## config.mk

```make
export PLATFORM = asap7
export DESIGN_NAME = camera_dvp_tx
export DESIGN_NICKNAME = d
export VERILOG_FILES = /design/src/rtl/camera_dvp_tx_pkg.sv /design/src/rtl/dvp_pattern_gen.sv /design/src/rtl/camera_dvp_tx.sv
export SDC_FILE = /design/constraint.sdc
export NUM_CORES = 1
export LEC_CHECK = 0
export BUFFER_PORTS_ARGS = -buffer_cell BUFx3_ASAP7_75t_R
export CORE_MARGIN = 1
export CORE_UTILIZATION = 33
export CORNER = WC
export CTS_CLUSTER_SIZE = 8
export DETAILED_ROUTE_END_ITERATION = 12
export RECOVER_POWER = 50
export SYNTH_ARGS = -nofsm -noshare
export SYNTH_HDL_FRONTEND = slang
export SYNTH_SLANG_ARGS = --single-unit
```

## constraint.sdc

```tcl
# times in ps, capacitances in fF
create_clock -name CLK -period 890 [get_ports CLK]
set_clock_uncertainty 15 [all_clocks]
set_input_delay 89 -clock CLK [delete_from_list [all_inputs] [get_ports CLK]]
set_output_delay 89 -clock CLK [all_outputs]
set_load 1 [all_outputs]
```

## src/rtl/camera_dvp_tx_pkg.sv

```systemverilog
// camera_dvp_tx_pkg: shared FSM states, pattern codes and RGB565 colour bar constants
package camera_dvp_tx_pkg;
   typedef enum logic [2:0] {ST_IDLE, ST_VSYNC, ST_VBACK, ST_ACTIVE, ST_VFRONT} state_t;
   typedef enum logic [1:0] {PAT_COLUMN, PAT_ROW, PAT_BARS, PAT_ONES} pattern_t;
   localparam logic [15:0] WHITE   = 16'hFFFF;
   localparam logic [15:0] YELLOW  = 16'hFFE0;
   localparam logic [15:0] CYAN    = 16'h07FF;
   localparam logic [15:0] GREEN   = 16'h07E0;
   localparam logic [15:0] MAGENTA = 16'hF81F;
   localparam logic [15:0] RED     = 16'hF800;
   localparam logic [15:0] BLUE    = 16'h001F;
   localparam logic [15:0] BLACK   = 16'h0000;
   localparam logic [7:0][15:0] BARS = {BLACK, BLUE, RED, MAGENTA, GREEN, CYAN, YELLOW, WHITE};
endpackage

```

## src/rtl/dvp_pattern_gen.sv

```systemverilog
// dvp_pattern_gen: maps pattern, pixel position and byte select to the DVP data byte
module dvp_pattern_gen import camera_dvp_tx_pkg::*; #(
   parameter int H_ACTIVE = 640
) (
   input  pattern_t   pattern,
   input  logic [9:0] column,
   input  logic [9:0] row,
   input  logic       sel,
   output logic [7:0] d
);
   localparam logic [9:0] BAR_W = 10'(H_ACTIVE >= 8 ? H_ACTIVE / 8 : 1);
   logic [9:0]  bar;
   logic [15:0] px;
   // build the RGB565 pixel, then send the high byte first and the low byte second
   always_comb begin
      bar = column / BAR_W;
      px  = pattern == PAT_COLUMN ? {6'b0, column} :
            pattern == PAT_ROW    ? {6'b0, row} :
            pattern == PAT_BARS   ? BARS[bar > 10'd7 ? 3'd7 : bar[2:0]] : 16'hFFFF;
      d   = sel ? px[7:0] : px[15:8];
   end
endmodule

```

## src/rtl/camera_dvp_tx.sv

```systemverilog
// camera_dvp_tx: DVP camera-style frame transmitter with test patterns
module camera_dvp_tx import camera_dvp_tx_pkg::*; #(
   parameter int H_ACTIVE = 640,
   parameter int V_ACTIVE = 480,
   parameter int H_BLANK  = 144,
   parameter int VS_LINES = 3,
   parameter int V_BACK   = 17,
   parameter int V_FRONT  = 10
) (
   input  logic       CLK,
   input  logic       RESETN,
   input  logic       START,
   input  logic [1:0] PATTERN,
   output logic       PCLK,
   output logic       VSYNC,
   output logic       HREF,
   output logic [7:0] D,
   output logic       BUSY,
   output logic       FRAME_DONE
);
   localparam int LINE = 2 * H_ACTIVE + H_BLANK;
   localparam int HW   = $clog2(LINE);
   state_t          state, state_n;
   pattern_t        pattern, pattern_n;
   logic [HW-1:0]   hcnt, hcnt_n;
   logic [9:0]      vcnt, vcnt_n, lines;
   logic            start, advance, line_end, last_line, href_n;
   logic [7:0]      d_n;
   // position of the next PCLK period: taken at frame start or on the PCLK falling edge
   always_comb begin
      start     = state == ST_IDLE && START;
      advance   = state != ST_IDLE && PCLK;
      lines     = state == ST_VSYNC ? 10'(VS_LINES) : state == ST_VBACK ? 10'(V_BACK) :
                  state == ST_ACTIVE ? 10'(V_ACTIVE) : 10'(V_FRONT);
      line_end  = hcnt == HW'(LINE - 1);
      last_line = vcnt == lines - 10'd1;
      pattern_n = start ? pattern_t'(PATTERN) : pattern;
      hcnt_n    = start || line_end ? '0 : hcnt + 1'b1;
      vcnt_n    = start || (line_end && last_line) ? '0 : line_end ? vcnt + 10'd1 : vcnt;
      state_n   = start ? ST_VSYNC : !(line_end && last_line) ? state :
                  state == ST_VSYNC ? ST_VBACK : state == ST_VBACK ? ST_ACTIVE :
                  state == ST_ACTIVE ? ST_VFRONT : ST_IDLE;
      href_n    = state_n == ST_ACTIVE && hcnt_n < HW'(2 * H_ACTIVE);
   end
   dvp_pattern_gen #(.H_ACTIVE(H_ACTIVE)) u_gen (
      .pattern (pattern_n),
      .column  (10'(hcnt_n >> 1)),
      .row     (vcnt_n),
      .sel     (hcnt_n[0]),
      .d       (d_n)
   );
   // FSM, PCLK divider and registered outputs, updated only when PCLK falls or a frame starts
   always_ff @(posedge CLK) begin
      if (!RESETN) begin
         state      <= ST_IDLE;
         pattern    <= PAT_COLUMN;
         hcnt       <= '0;
         vcnt       <= '0;
         PCLK       <= 1'b0;
         VSYNC      <= 1'b0;
         HREF       <= 1'b0;
         D          <= 8'h00;
         BUSY       <= 1'b0;
         FRAME_DONE <= 1'b0;
      end else begin
         PCLK       <= state != ST_IDLE && !PCLK;
         FRAME_DONE <= advance && state_n == ST_IDLE;
         if (start || advance) begin
            state   <= state_n;
            pattern <= pattern_n;
            hcnt    <= hcnt_n;
            vcnt    <= vcnt_n;
            VSYNC   <= state_n == ST_VSYNC;
            HREF    <= href_n;
            D       <= href_n ? d_n : 8'h00;
            BUSY    <= state_n != ST_IDLE;
         end
      end
   end
endmodule

```

* Yosys cells after proc, flatten, opt, wreduce, memory -nomap -nowiden
Memories as Yosys holds them, arrays and structs flattened.
Cells that the tools add are included.
** Storage, ports and cells
- Flip-flop bits (word level) :: 39
- ROM bits :: 128
- Word-level logic and storage cells :: 61
- Memories kept :: 1
** Memories
- (name not given) :: words 8, width 16, read ports 1, clocked after Yosys merged registers in 0, wr ports 0, line dvp_pattern_gen.sv:19 : pattern == PAT_BARS ? BARS[bar > 10'd7 ? 3'd7 : bar[2:0]] : 16'hFFFF;
** Operators by class
- Add/subtract/negate cells :: 3
- Div/mod/pow operators :: 1
- $lt $le $gt $ge :: 3
- Equal/unequal tests :: 9
- Multiplexer cells :: 19
- Reductions and logical operators :: 15
** Operators by type and width (count)
- $mux 16 :: 4
- $mux 9 :: 3
- $mux 10 :: 2
- $mux 3 :: 6
- $mux 8 :: 2
- $add 11x1->11 const B :: 1
- $eq 11x11->1 const B :: 1
- $lt 11x11->1 const B :: 1
- $mux 11 :: 1
- $add 10x1->10 const B :: 1
- $div 10x7->10 const B :: 1
- $eq 10x10->1 :: 1
- $gt 10x3->1 const B :: 1
- $sub 9x1->10 const B :: 1
- $eq 3x2->1 const B :: 3
- $eq 3x1->1 const B :: 2
- $logic_and 1x1->1 :: 6
- $logic_not 3->1 :: 2
- $reduce_bool 3->1 :: 2
- $lt 3x4->1 const B :: 1
- $logic_or 1x1->1 :: 3
- $eq 2x1->1 const B :: 1
- $eq 2x2->1 const B :: 1
- $logic_not 2->1 :: 1
- other kinds (2) :: 2

* Depth between registers and ports, before layout
Gate-level depths: netlist of run 1.
- Depth after elaboration :: 14
- Depth in mapped cells :: 13

* Hierarchy
From an unflattened synthesis of run 1, not the netlist that was laid out.
** Second synthesis, totals
- Cell total of the unflattened synthesis :: 371
- Area total of the unflattened synthesis :: 43.011 sq um
** By module, submodules not included
- camera_dvp_tx :: instances 1, cells an instance 300, area each 36.435 sq um, seq. area each 11.372 sq um
- dvp_pattern_gen :: instances 1, cells an instance 71, area each 6.576 sq um, seq. area each 0.000 sq um

* Least setup slack after synthesis of run 1
OpenSTA, ideal clock, no wires.
- Path type :: register to register
- From :: register hcnt[2]
- To :: register D[0]
- Library setup time :: 27.6 ps
- Data arrival time :: 631.7 ps
- Slack :: 215.8 ps
- Cell stages (with the launch flop) :: 11
- Path through :: DFFHQNx1 -> OR4x1 -> OR5x1 -> OR4x1 -> OR4x1 -> BUFx6f -> XNOR2x2 -> AND5x1 -> AND2x2 -> AO32x1 -> BUFx2
** On the way
- Longest elaborated chain between the ends :: 13
- Elaborated cells on any way between the ends :: 23
- Classes of those cells :: 1 x add/sub; 1 x div; 2 x order compare; 2 x eq/ne; 12 x mux; 4 x reduce/logical; 1 x memory
** Ends and longest elaborated chain
- from (decl) :: line camera_dvp_tx.sv:25 : logic [HW-1:0] hcnt, hcnt_n;
- from (signal assigned) :: line camera_dvp_tx.sv:71 : hcnt <= hcnt_n;
- parallel branches: the longest is 12 deep, another holds $mem_v2 8x16
- $mux 8 (*) :: line camera_dvp_tx.sv:75 : D <= href_n ? d_n : 8'h00;
- to (signal assigned) :: line camera_dvp_tx.sv:75
- to (decl) :: line camera_dvp_tx.sv:17 : output logic [7:0] D,
Every way passes the cells marked *. The select of a mux whose other input is x is not followed.
A chain may end at the register's enable or synchronous reset.

* Worst setup path in the final report of run 1
- From :: register hcnt[9]
- To :: register D[0]
Same word-level chain as after synthesis.

==> results of run 1 <==
==> sequential cells by signal, indices dropped and copies added (netlist names) <==
register,cells
state,3
HREF,1
D,8
VSYNC,1
FRAME_DONE,1
PCLK,1
hcnt,11
BUSY,1
vcnt,10
pattern,2
==> power groups by stage <==
stage / sequential, uW / clock (uW) / combinational [uW]
after floorplan: 44.2 / 0 / 17.9
after global placement: 44.3 / 0 / 19.6
after detailed placement: 44.3 / 0 / 19.6
after CTS: 42.6 / 26.3 / 19.7
after global routing: 42.7 / 27.3 / 20.5
final: 42.7 / 25.9 / 19.6
==> layout make-up <==
class	count	area share, %
Timing Repair Buffer	19	3.07
Inverter	39	3.63
Clock buffer	8	1.74
Tap cell	84	5.21
Sequential cell	39	24.2
Multi-Input combinational cell	285	62.2
==> through the flow <==
| step | worst slack (ps) | instances | util [%] | area, sq um |
|---|---|---|---|---|
| after floorplan | 216 | 398 | - | 45.0 |
| after global placement | 170 | 466 | 35.2 | 46.4 |
| after detailed placement | 161 | 466 | 35.2 | 46.4 |
| after CTS | 161 | 474 | 35.9 | 47.2 |
| after global routing | 133 | 474 | 35.7 | 47.0 |
| final | 156 | 474 | 35.7 | 47.0 |
==> cells in the mapped netlist (2+ instances only) <==
master | n | area (sq um)
INVx1 | 39 | 1.71
AO221x1 | 4 | 0.583
DFFHQNx1 | 39 | 11.4
AND4x1 | 8 | 0.816
AOI21x1 | 8 | 0.933
AND2x2 | 38 | 3.32
AND5x1 | 3 | 0.350
AND3x1 | 27 | 2.36
OR3x1 | 24 | 2.10
AO21x1 | 27 | 2.36
AO22x1 | 2 | 0.262
NOR2x1 | 19 | 1.66
OR5x1 | 3 | 0.350
XOR2x2 | 5 | 0.802
BUFx6f | 2 | 0.292
OA211x2 | 15 | 1.75
OR2x2 | 12 | 1.05
XNOR2x2 | 6 | 0.962
AOI211x1 | 2 | 0.350
OAI21x1 | 10 | 1.17
AO32x1 | 14 | 1.63
BUFx2 | 32 | 2.33
NAND2x1 | 12 | 1.05
OA21x2 | 28 | 2.86
NAND3x1 | 3 | 0.481
OR4x1 | 8 | 0.816
==> worst max-delay path: stages (launching register included) <==
cell	delay [ps]
DFFHQNx1	138
INVx1	74
OR5x1	98
OR4x1	63
OR4x1	100
XNOR2x2	58
AND5x1	80
AND2x2	50
AO32x1	39
==> layer usage <==
metal  wire length, um  vias up  global-route usage (%)
M1                   -     1385                       -
M2                 409     1943                    15.2
M3                 477      202                    12.4
M4                  79       11                    1.89
M5                   9        3                   0.954
M6                   5        0                       0
M7                   0        -                       0
==> path summary, 6_finish.rpt <==
check | to
setup reg to reg | D[0]
hold / removal | D[7]
hold reg to reg | D[4]
setup / recovery | D[0]
==> layout by cell type (no fill, tap or decap), drive strengths merged, types with 6 or more instances in the layout <==
cell type | synthesis | routed
AO32 | 14 | 14
OR4 | 8 | 8
BUF | 35 | 27
AND4 | 8 | 8
OR3 | 24 | 24
XNOR2 | 6 | 6
AND2 | 39 | 39
OA21 | 28 | 28
AND3 | 27 | 27
OAI21 | 10 | 10
OR2 | 12 | 12
DFFHQN | 39 | 39
OA211 | 15 | 15
AO21 | 27 | 27
INV | 39 | 39
AOI21 | 8 | 8
NOR2 | 19 | 19
NAND2 | 12 | 12
==> kinds of logic (layout without fill, tap and decap cells) <==
| kind of cell | count (synthesis) | count (layout) | synth area share, % |
|---|---|---|---|
| compound gates | 115 | 115 | 28.5 |
| xor+xnor | 11 | 11 | 3.92 |
| buf+inv | 74 | 66 | 9.81 |
| flops | 39 | 39 | 25.3 |
| simple gates | 159 | 159 | 32.6 |
==> impl_metrics.py, run 1 <==
metrics = {
    "detailed_routing": {
        "drt_first_iter_violations": 116,
        "avgRoutedWirePerCell_um": 2.07,
        "via_count": 3544,
        "drc": 0,
        "routed_wl_um": 981,
        "ant_nets": 0,
        "first_pass_iters": 4,
        "vias_per_cell": 7.48,
    },
    "timing": {
        "worstMarginPinSlew_ps": 183,
        "hold_slack_ps": 65.1,
        "final-hold-violation-count": 0,
        "period_share_pct": 82.4,
        "max_freq_ghz": 1.36,
        "final_max_slew_viol_count": 0,
        "slew_headroom_pct": 42.8,
        "rsz0062_at_grt": "false",
        "final-setup-viol-count": 0,
        "period_minus_slack_ps": 734,
        "fin_tns_setup_ps": 0,
    },
    "clock_network": {
        "clockBufferDepth": 2,
        "numCtsBuffers": 5,
        "clk_latency_ps": 83,
        "post_cts.repair.setup_buffers": 0,
        "htreeDepth": 2,
        "cts_resized": 0,
        "clock-sinks": 39,
        "tritoncts": "done",
        "root_buffer": "BUFx4",
        "hold_buffers": 0,
        "clkTransAtPathRegs_ps": 38,
    },
    "worst_hold_path": {
        "min_path_cells": 2,
        "holdCritStartpoint": "RESETN",
        "min_path_type": "input port to flop",
    },
    "synth": {
        "syn_area_sq_um": 45.0,
        "synth_nets": 403,
        "async_flop_share_pct": 0,
        "syn_avg_cell_area_sq_um": 0.113,
        "ys_warn_count": 1,
        "yosysSeqAreaShare_pct": 25.3,
        "synthFlopType": "DFFHQNx1",
        "ys_types": 34,
        "synthCells": 398,
        "ys_ff_latch": 39,
    },
    "floorplan": {
        "rows": 42,
        "dieArea_sq_um": 187,
        "die_w_um": 13.7,
        "core_region_area_sq_um": 132,
        "die_h_um": 13.7,
        "initial_core_util_pct": 34.2,
        "ios": 18,
    },
    "power_and_ir_drop": {
        "p_leak_uw": 0.643,
        "finalPower_uw": 88.2,
        "seq_power_share_pct": 48.4,
        "p_int_uw": 62.1,
        "p_per_area_mw_per_mm2": 1870,
        "swShare_pct": 28.9,
        "power_switching_uw": 25.5,
        "vdd_drop_max_mv": 0.534,
        "power_frac_comb_pct": 22.3,
        "p_clk_share_pct": 29.4,
    },
    "finish": {
        "nets": 394,
        "regArea_sq_um": 11.4,
        "antennaDiodeCount": 0,
        "drive_gt1_share_pct": 35.1,
        "fillers": 666,
        "syn_to_final_growth_pct": 4.43,
        "multi_input_area_sq_um": 29.2,
    },
    "critical_path": {
        "rrSetupSlack_ps": 156,
        "worstSetupPathType": "flop to flop",
        "critPathRequiredTime_ps": 942,
        "arrival_ps": 785,
        "r2r_start": "hcnt[9]",
        "crit_start": "hcnt[9]",
        "reg2regPathDepth": 8,
        "critPathMaxFanout": 12,
        "cp-start-kind": "flop",
        "cp-end-kind": "flop",
    },
    "global_routing": {
        "grt_use_total_pct": 6.29,
        "grt-ovfl-total": 0,
        "grt_first_pass_wirelength_um": 1560,
        "grt_max_degree": 38,
        "grt_pass1_vias": 3107,
    },
    "placed_design": {
        "port_buffers": 17,
        "gp_congestion": 0.574,
        "hpwl_um": 715,
    },
    "run": {
        "maxCapViolations": 0,
    },
    "run_status": {
        "status": "complete, no violations",
    },
}
Power figures use the tool's default switching activity.
==> run 2: changes to the inputs <==
Settings changed: ABC_AREA from default to 1.
Clock period 890 ps to 740 ps, I/O delays scaled along.
==> impl_metrics.py, run 2 <==
metrics = {
    "global_routing": {
        "grt-ovfl-total": 0,
        "grt_use_total_pct": 5.97,
        "grt_pass1_vias": 2774,
        "grt_max_degree": 26,
        "grt_first_pass_wirelength_um": 1370,
    },
    "timing": {
        "final_max_slew_viol_count": 0,
        "rsz0062_at_grt": "false",
        "slew_headroom_pct": 43.3,
        "fin_tns_setup_ps": 0,
        "period_share_pct": 95.3,
        "max_freq_ghz": 1.42,
        "worstMarginPinSlew_ps": 181,
        "final-setup-viol-count": 0,
        "final-hold-violation-count": 0,
        "period_minus_slack_ps": 705,
    },
    "critical_path": {
        "cp-end-kind": "flop",
        "worstSetupPathType": "flop to flop",
        "arrival_ps": 750,
        "critPathMaxFanout": 6,
        "critPathRequiredTime_ps": 784,
        "cp-start-kind": "flop",
    },
    "detailed_routing": {
        "via_count": 3073,
        "vias_per_cell": 6.36,
        "drt_first_iter_violations": 34,
        "drc": 0,
        "avgRoutedWirePerCell_um": 1.73,
        "routed_wl_um": 836,
        "first_pass_iters": 2,
        "ant_nets": 0,
    },
    "synth": {
        "ys_warn_count": 1,
        "synth_top_area_share_pct": 27.4,
        "synthCells": 376,
        "yosysSeqAreaShare_pct": 27.4,
        "ys_ff_latch": 39,
        "synth_top_area_cell": "DFFHQNx1",
        "async_flop_share_pct": 0,
        "syn_area_sq_um": 41.5,
        "yosys-top-cells-area": "DFFHQNx1, AOI21x1, NOR2x1",
        "ys_types": 30,
        "synthFlopType": "DFFHQNx1",
        "synth_nets": 381,
        "synth_top_cells_by_count": "INVx1, DFFHQNx1, NOR2x1",
        "syn_avg_cell_area_sq_um": 0.110,
        "synth_most_common_cell": "INVx1",
    },
    "finish": {
        "regMostFlops": "hcnt",
        "syn_to_final_growth_pct": 10.9,
        "fin_util_pct": 37.2,
        "antennaDiodeCount": 0,
        "nets": 405,
        "drive_gt1_share_pct": 26.7,
        "final_cell_mix": "INVx1, DFFHQNx1, NOR2x1",
        "largest_register_ffs": 11,
        "reg.largest.list": "hcnt: 11 flops, vcnt: 10 flops, D: 8 flops",
        "final_common_cell": "INVx1",
    },
    "floorplan": {
        "dieArea_sq_um": 174,
        "die_h_um": 13.2,
        "core_region_area_sq_um": 124,
        "die_w_um": 13.2,
        "rows": 41,
        "initial_core_util_pct": 33.5,
        "ios": 18,
    },
    "clock_network": {
        "clk_latency_ps": 81,
        "htreeDepth": 2,
        "root_buffer": "BUFx4",
        "hold_buffers": 0,
        "numCtsBuffers": 5,
        "clkTransAtPathRegs_ps": 35,
        "tritoncts": "done",
        "clock-sinks": 39,
        "clockBufferDepth": 2,
    },
    "worst_hold_path": {
        "min_path_type": "input port to flop",
    },
    "power_and_ir_drop": {
        "p_leak_uw": 0.555,
        "vdd_drop_max_mv": 2.18,
        "p_per_area_mw_per_mm2": 6760,
    },
    "placed_design": {
        "gp_congestion": 0.563,
        "port_buffers": 17,
        "hpwl_um": 643,
    },
    "run": {
        "maxCapViolations": 0,
    },
    "run_status": {
        "status": "complete, no violations",
    },
}
run 2: layout make-up:
type,instances,area (sq um)
timing repair buffer,29,2.17
fill,629,77.8
multi-input combinational,260,26.3
inverter,65,2.93
clock buffer,8,0.860
tap,82,2.39
sequential,39,11.4
run 2: cells by family after synthesis:
logic type      synth area share [%]
simple gates                    29.9
compound gates                  31.1
flops                           27.4
xor+xnor                        2.32
buf+inv                         9.21
run 2: where the power goes:
| part | internal (uW) | total, uW | switching [uW] |
|---|---|---|---|
| Clock | 16.0 | 32.4 | 16.3 |
| Sequential | 76.2 | 90.9 | 14.6 |
| Combinational | 78.2 | 187 | 109 |
| Total | 170 | 311 | 140 |
run 2: worst paths after layout:
kind,slack (ps),startpoint,cells after the start,endpoint
setup / recovery,35,hcnt[1],18,D[2]
hold / removal,28,RESETN,2,hcnt[1]
setup reg to reg,35,hcnt[1],18,D[2]
hold reg to reg,70,PCLK,1,PCLK
run 2: critical path: stages, from the launching register on:
cell	delay, ps
DFFHQNx1	110
NOR2x2	38
NAND2x2	43
NOR2x2	34
XOR2x2	59
NOR2x2	28
INVx2	26
NOR2x1	21
OAI21x1	38
AOI21x1	23
XOR2x2	61
INVx2	14
NAND2x1	17
NAND2x1	18
AOI21x1	34
NOR2x2	34
OAI22x1	27
NAND2x1	20
AOI21x1	19
run 2: per-layer routing:
layer  vias up  wire (um)  track usage, %
M7           -          0               0
M6           0          0               0
M5           0         12            1.05
M4          14         53            1.22
M3         115        396            11.4
M2        1673        374            15.4
M1        1271          -               -
run 2: repair_timing:
| item | CTS | global route |
|---|---|---|
| gates resized for setup | 0 | 0 |
| setup buffers | 0 | 4 |
| endpoints found under the setup margin | 0 | 8 |
| hold endpoints to repair | 0 | 0 |
run 2: stage by stage:
stage / instances / hold slack (ps) / total power, uW / cell area (sq um) / worst slack [ps]
4_1_cts: 479 / 29.6 / 312 / 45.9 / 12.6
2_1_floorplan: 376 / 67.5 / 256 / 41.5 / 81.4
3_3_place_gp: 471 / 69.9 / 279 / 45.1 / 26.3
3_5_place_dp: 471 / 70.7 / 280 / 45.1 / 21.4
5_1_grt: 483 / 29.6 / 325 / 46.0 / 1.49
6_report: 483 / 28.3 / 311 / 46.0 / 34.8
==> run 3: changes to the inputs <==
Settings changed: CELL_PAD_IN_SITES_DETAIL_PLACEMENT from default to 1, CELL_PAD_IN_SITES_GLOBAL_PLACEMENT from default to 1, PLACE_DENSITY_LB_ADDON from default to 0.1.
==> impl_metrics.py, run 3 (synthesized netlist as in run 2, its figures left out) <==
metrics = {
    "run_status": {
        "status": "complete, no violations",
    },
    "detailed_routing": {
        "ant_nets": 0,
        "routed_wl_um": 962,
        "first_pass_iters": 3,
        "drc": 0,
        "drt_first_iter_violations": 29,
        "via_count": 3059,
        "avgRoutedWirePerCell_um": 1.97,
        "vias_per_cell": 6.27,
    },
    "worst_hold_path": {
        "min_path_cells": 2,
        "whs_endpoint": "D[5]",
        "min_path_type": "input port to flop",
        "holdCritStartpoint": "RESETN",
    },
    "clock_network": {
        "tritoncts": "done",
        "clk_latency_ps": 87,
        "clkTransAtPathRegs_ps": 43,
        "htreeDepth": 2,
        "hold_buffers": 0,
        "clock-sinks": 39,
        "root_buffer": "BUFx4",
        "clockBufferDepth": 2,
        "numCtsBuffers": 5,
    },
    "floorplan": {
        "initial_core_util_pct": 33.5,
        "dieArea_sq_um": 174,
        "rows": 41,
        "core_region_area_sq_um": 124,
        "ios": 18,
        "die_w_um": 13.2,
        "die_h_um": 13.2,
    },
    "timing": {
        "final_max_slew_viol_count": 0,
        "final-hold-violation-count": 0,
        "max_freq_ghz": 1.42,
        "rsz0062_at_grt": "false",
        "slew_headroom_pct": 42.1,
        "fin_tns_setup_ps": 0,
        "final-setup-viol-count": 0,
        "period_share_pct": 95.0,
        "hold_slack_ps": 24.8,
        "period_minus_slack_ps": 703,
        "worstMarginPinSlew_ps": 185,
    },
    "power_and_ir_drop": {
        "vdd_drop_max_mv": 2.56,
        "p_per_area_mw_per_mm2": 6960,
        "power_frac_comb_pct": 59.8,
        "p_int_uw": 178,
        "seq_power_share_pct": 28.0,
        "p_leak_uw": 0.569,
        "swShare_pct": 45.0,
        "power_switching_uw": 146,
        "p_clk_share_pct": 12.2,
    },
    "finish": {
        "nets": 410,
        "syn_to_final_growth_pct": 12.4,
        "regMostFlops": "hcnt",
        "largest_register_ffs": 11,
        "reg.largest.list": "hcnt: 11 flops, vcnt: 10 flops, D: 8 flops",
        "fillers": 824,
        "drive_gt1_share_pct": 27.8,
        "multi_input_area_sq_um": 26.3,
        "antennaDiodeCount": 0,
        "fin_util_pct": 37.7,
        "regArea_sq_um": 11.4,
        "final_cell_area_sq_um": 46.6,
        "final_common_cell": "INVx1",
        "final_cell_mix": "INVx1, DFFHQNx1, NOR2x1",
    },
    "critical_path": {
        "critPathMaxFanout": 7,
        "cp-start-kind": "flop",
        "arrival_ps": 753,
        "r2r-end": "D[2]",
        "cp-end-kind": "flop",
        "rrSetupSlack_ps": 37,
        "r2r_start": "hcnt[9]",
        "worstSetupPathType": "flop to flop",
        "reg2regPathDepth": 18,
        "critPathRequiredTime_ps": 790,
    },
    "placed_design": {
        "gp_congestion": 0.540,
        "dpl_cell_area_sq_um": 45.3,
        "hpwl_um": 748,
        "port_buffers": 17,
    },
    "global_routing": {
        "grt_use_total_pct": 6.95,
        "grt_pass1_vias": 2984,
        "grt_max_degree": 28,
        "grt-ovfl-total": 0,
        "grt_first_pass_wirelength_um": 1510,
    },
    "run": {
        "maxCapViolations": 0,
    },
}
-- run 3: cell count changes in the layout (fill, tap and decap cells not counted) --
| cell | before | now |
|---|---|---|
| INVx3 | 1 | 3 |
| BUFx2 | 27 | 30 |
| BUFx10 | 1 | 0 |
| BUFx24 | 0 | 1 |
| AND3x1 | 21 | 20 |
| AND3x2 | 0 | 1 |
-- run 3: worst max path at each step --
stage | from | to | slack, ps
after CTS | hcnt[9] | D[2] | 7
after global routing | hcnt[9] | D[2] | 0.7
after detailed placement | hcnt[9] | D[2] | 11
final | hcnt[9] | D[2] | 37
after floorplan | hcnt[4] | D[0] | 81
after global placement | hcnt[9] | D[2] | 13
-- run 3: area by class of cell --
class | count | share of cell area (%)
multi-input cells | 260 | 56.4
flip-flops and latches | 39 | 24.4
inverters | 65 | 6.29
repair buffers | 34 | 5.44
well taps | 82 | 5.13
clock buffers | 6 | 2.03
clock inverters | 2 | 0.313
-- run 3: power groups by stage --
stage	sequential (uW)	clock (uW)	combinational [uW]
after detailed placement	93.1	0	195
after global routing	92.0	42.3	206
after floorplan	92.5	0	163
after global placement	93.0	0	195
final	90.7	39.7	194
after CTS	90.8	40.5	195
-- run 3: critical path: stages (launching register included) --
cell,delay (ps)
DFFHQNx1,105
INVx2,30
NOR3x1,32
NAND2x1,28
OAI21x1,63
NOR2x2,49
INVx2,26
NOR2x1,21
OAI21x1,38
AOI21x1,23
XOR2x2,62
INVx2,14
NAND2x1,19
NAND2x1,19
AOI21x1,35
NOR2x2,36
OAI22x1,28
NAND2x1,18
AOI21x1,18
-- run 3: layer usage --
metal | GRT usage, % | wire length (um) | up-vias
M1 | - | - | 1281
M2 | 15.8 | 432 | 1695
M3 | 14.1 | 478 | 63
M4 | 1.40 | 27 | 20
M5 | 2.48 | 23 | 0
M6 | 0 | 0 | 0
M7 | 0 | 0 | -
-- run 3: repair_timing --
action / 4_1_cts / 5_1_grt
gates resized for setup: 0 / 1
endpoints found under the hold margin: 0 / 0
setup buffers: 0 / 5
endpoints found under the setup margin: 0 / 6
-- run 3: through the flow --
step,total power [uW],instances,setup WS [ps]
after floorplan,256,376,81.4
after global placement,288,475,12.5
after detailed placement,288,475,10.9
after CTS,326,483,7.09
after global routing,341,488,0.669
final,324,488,37.4
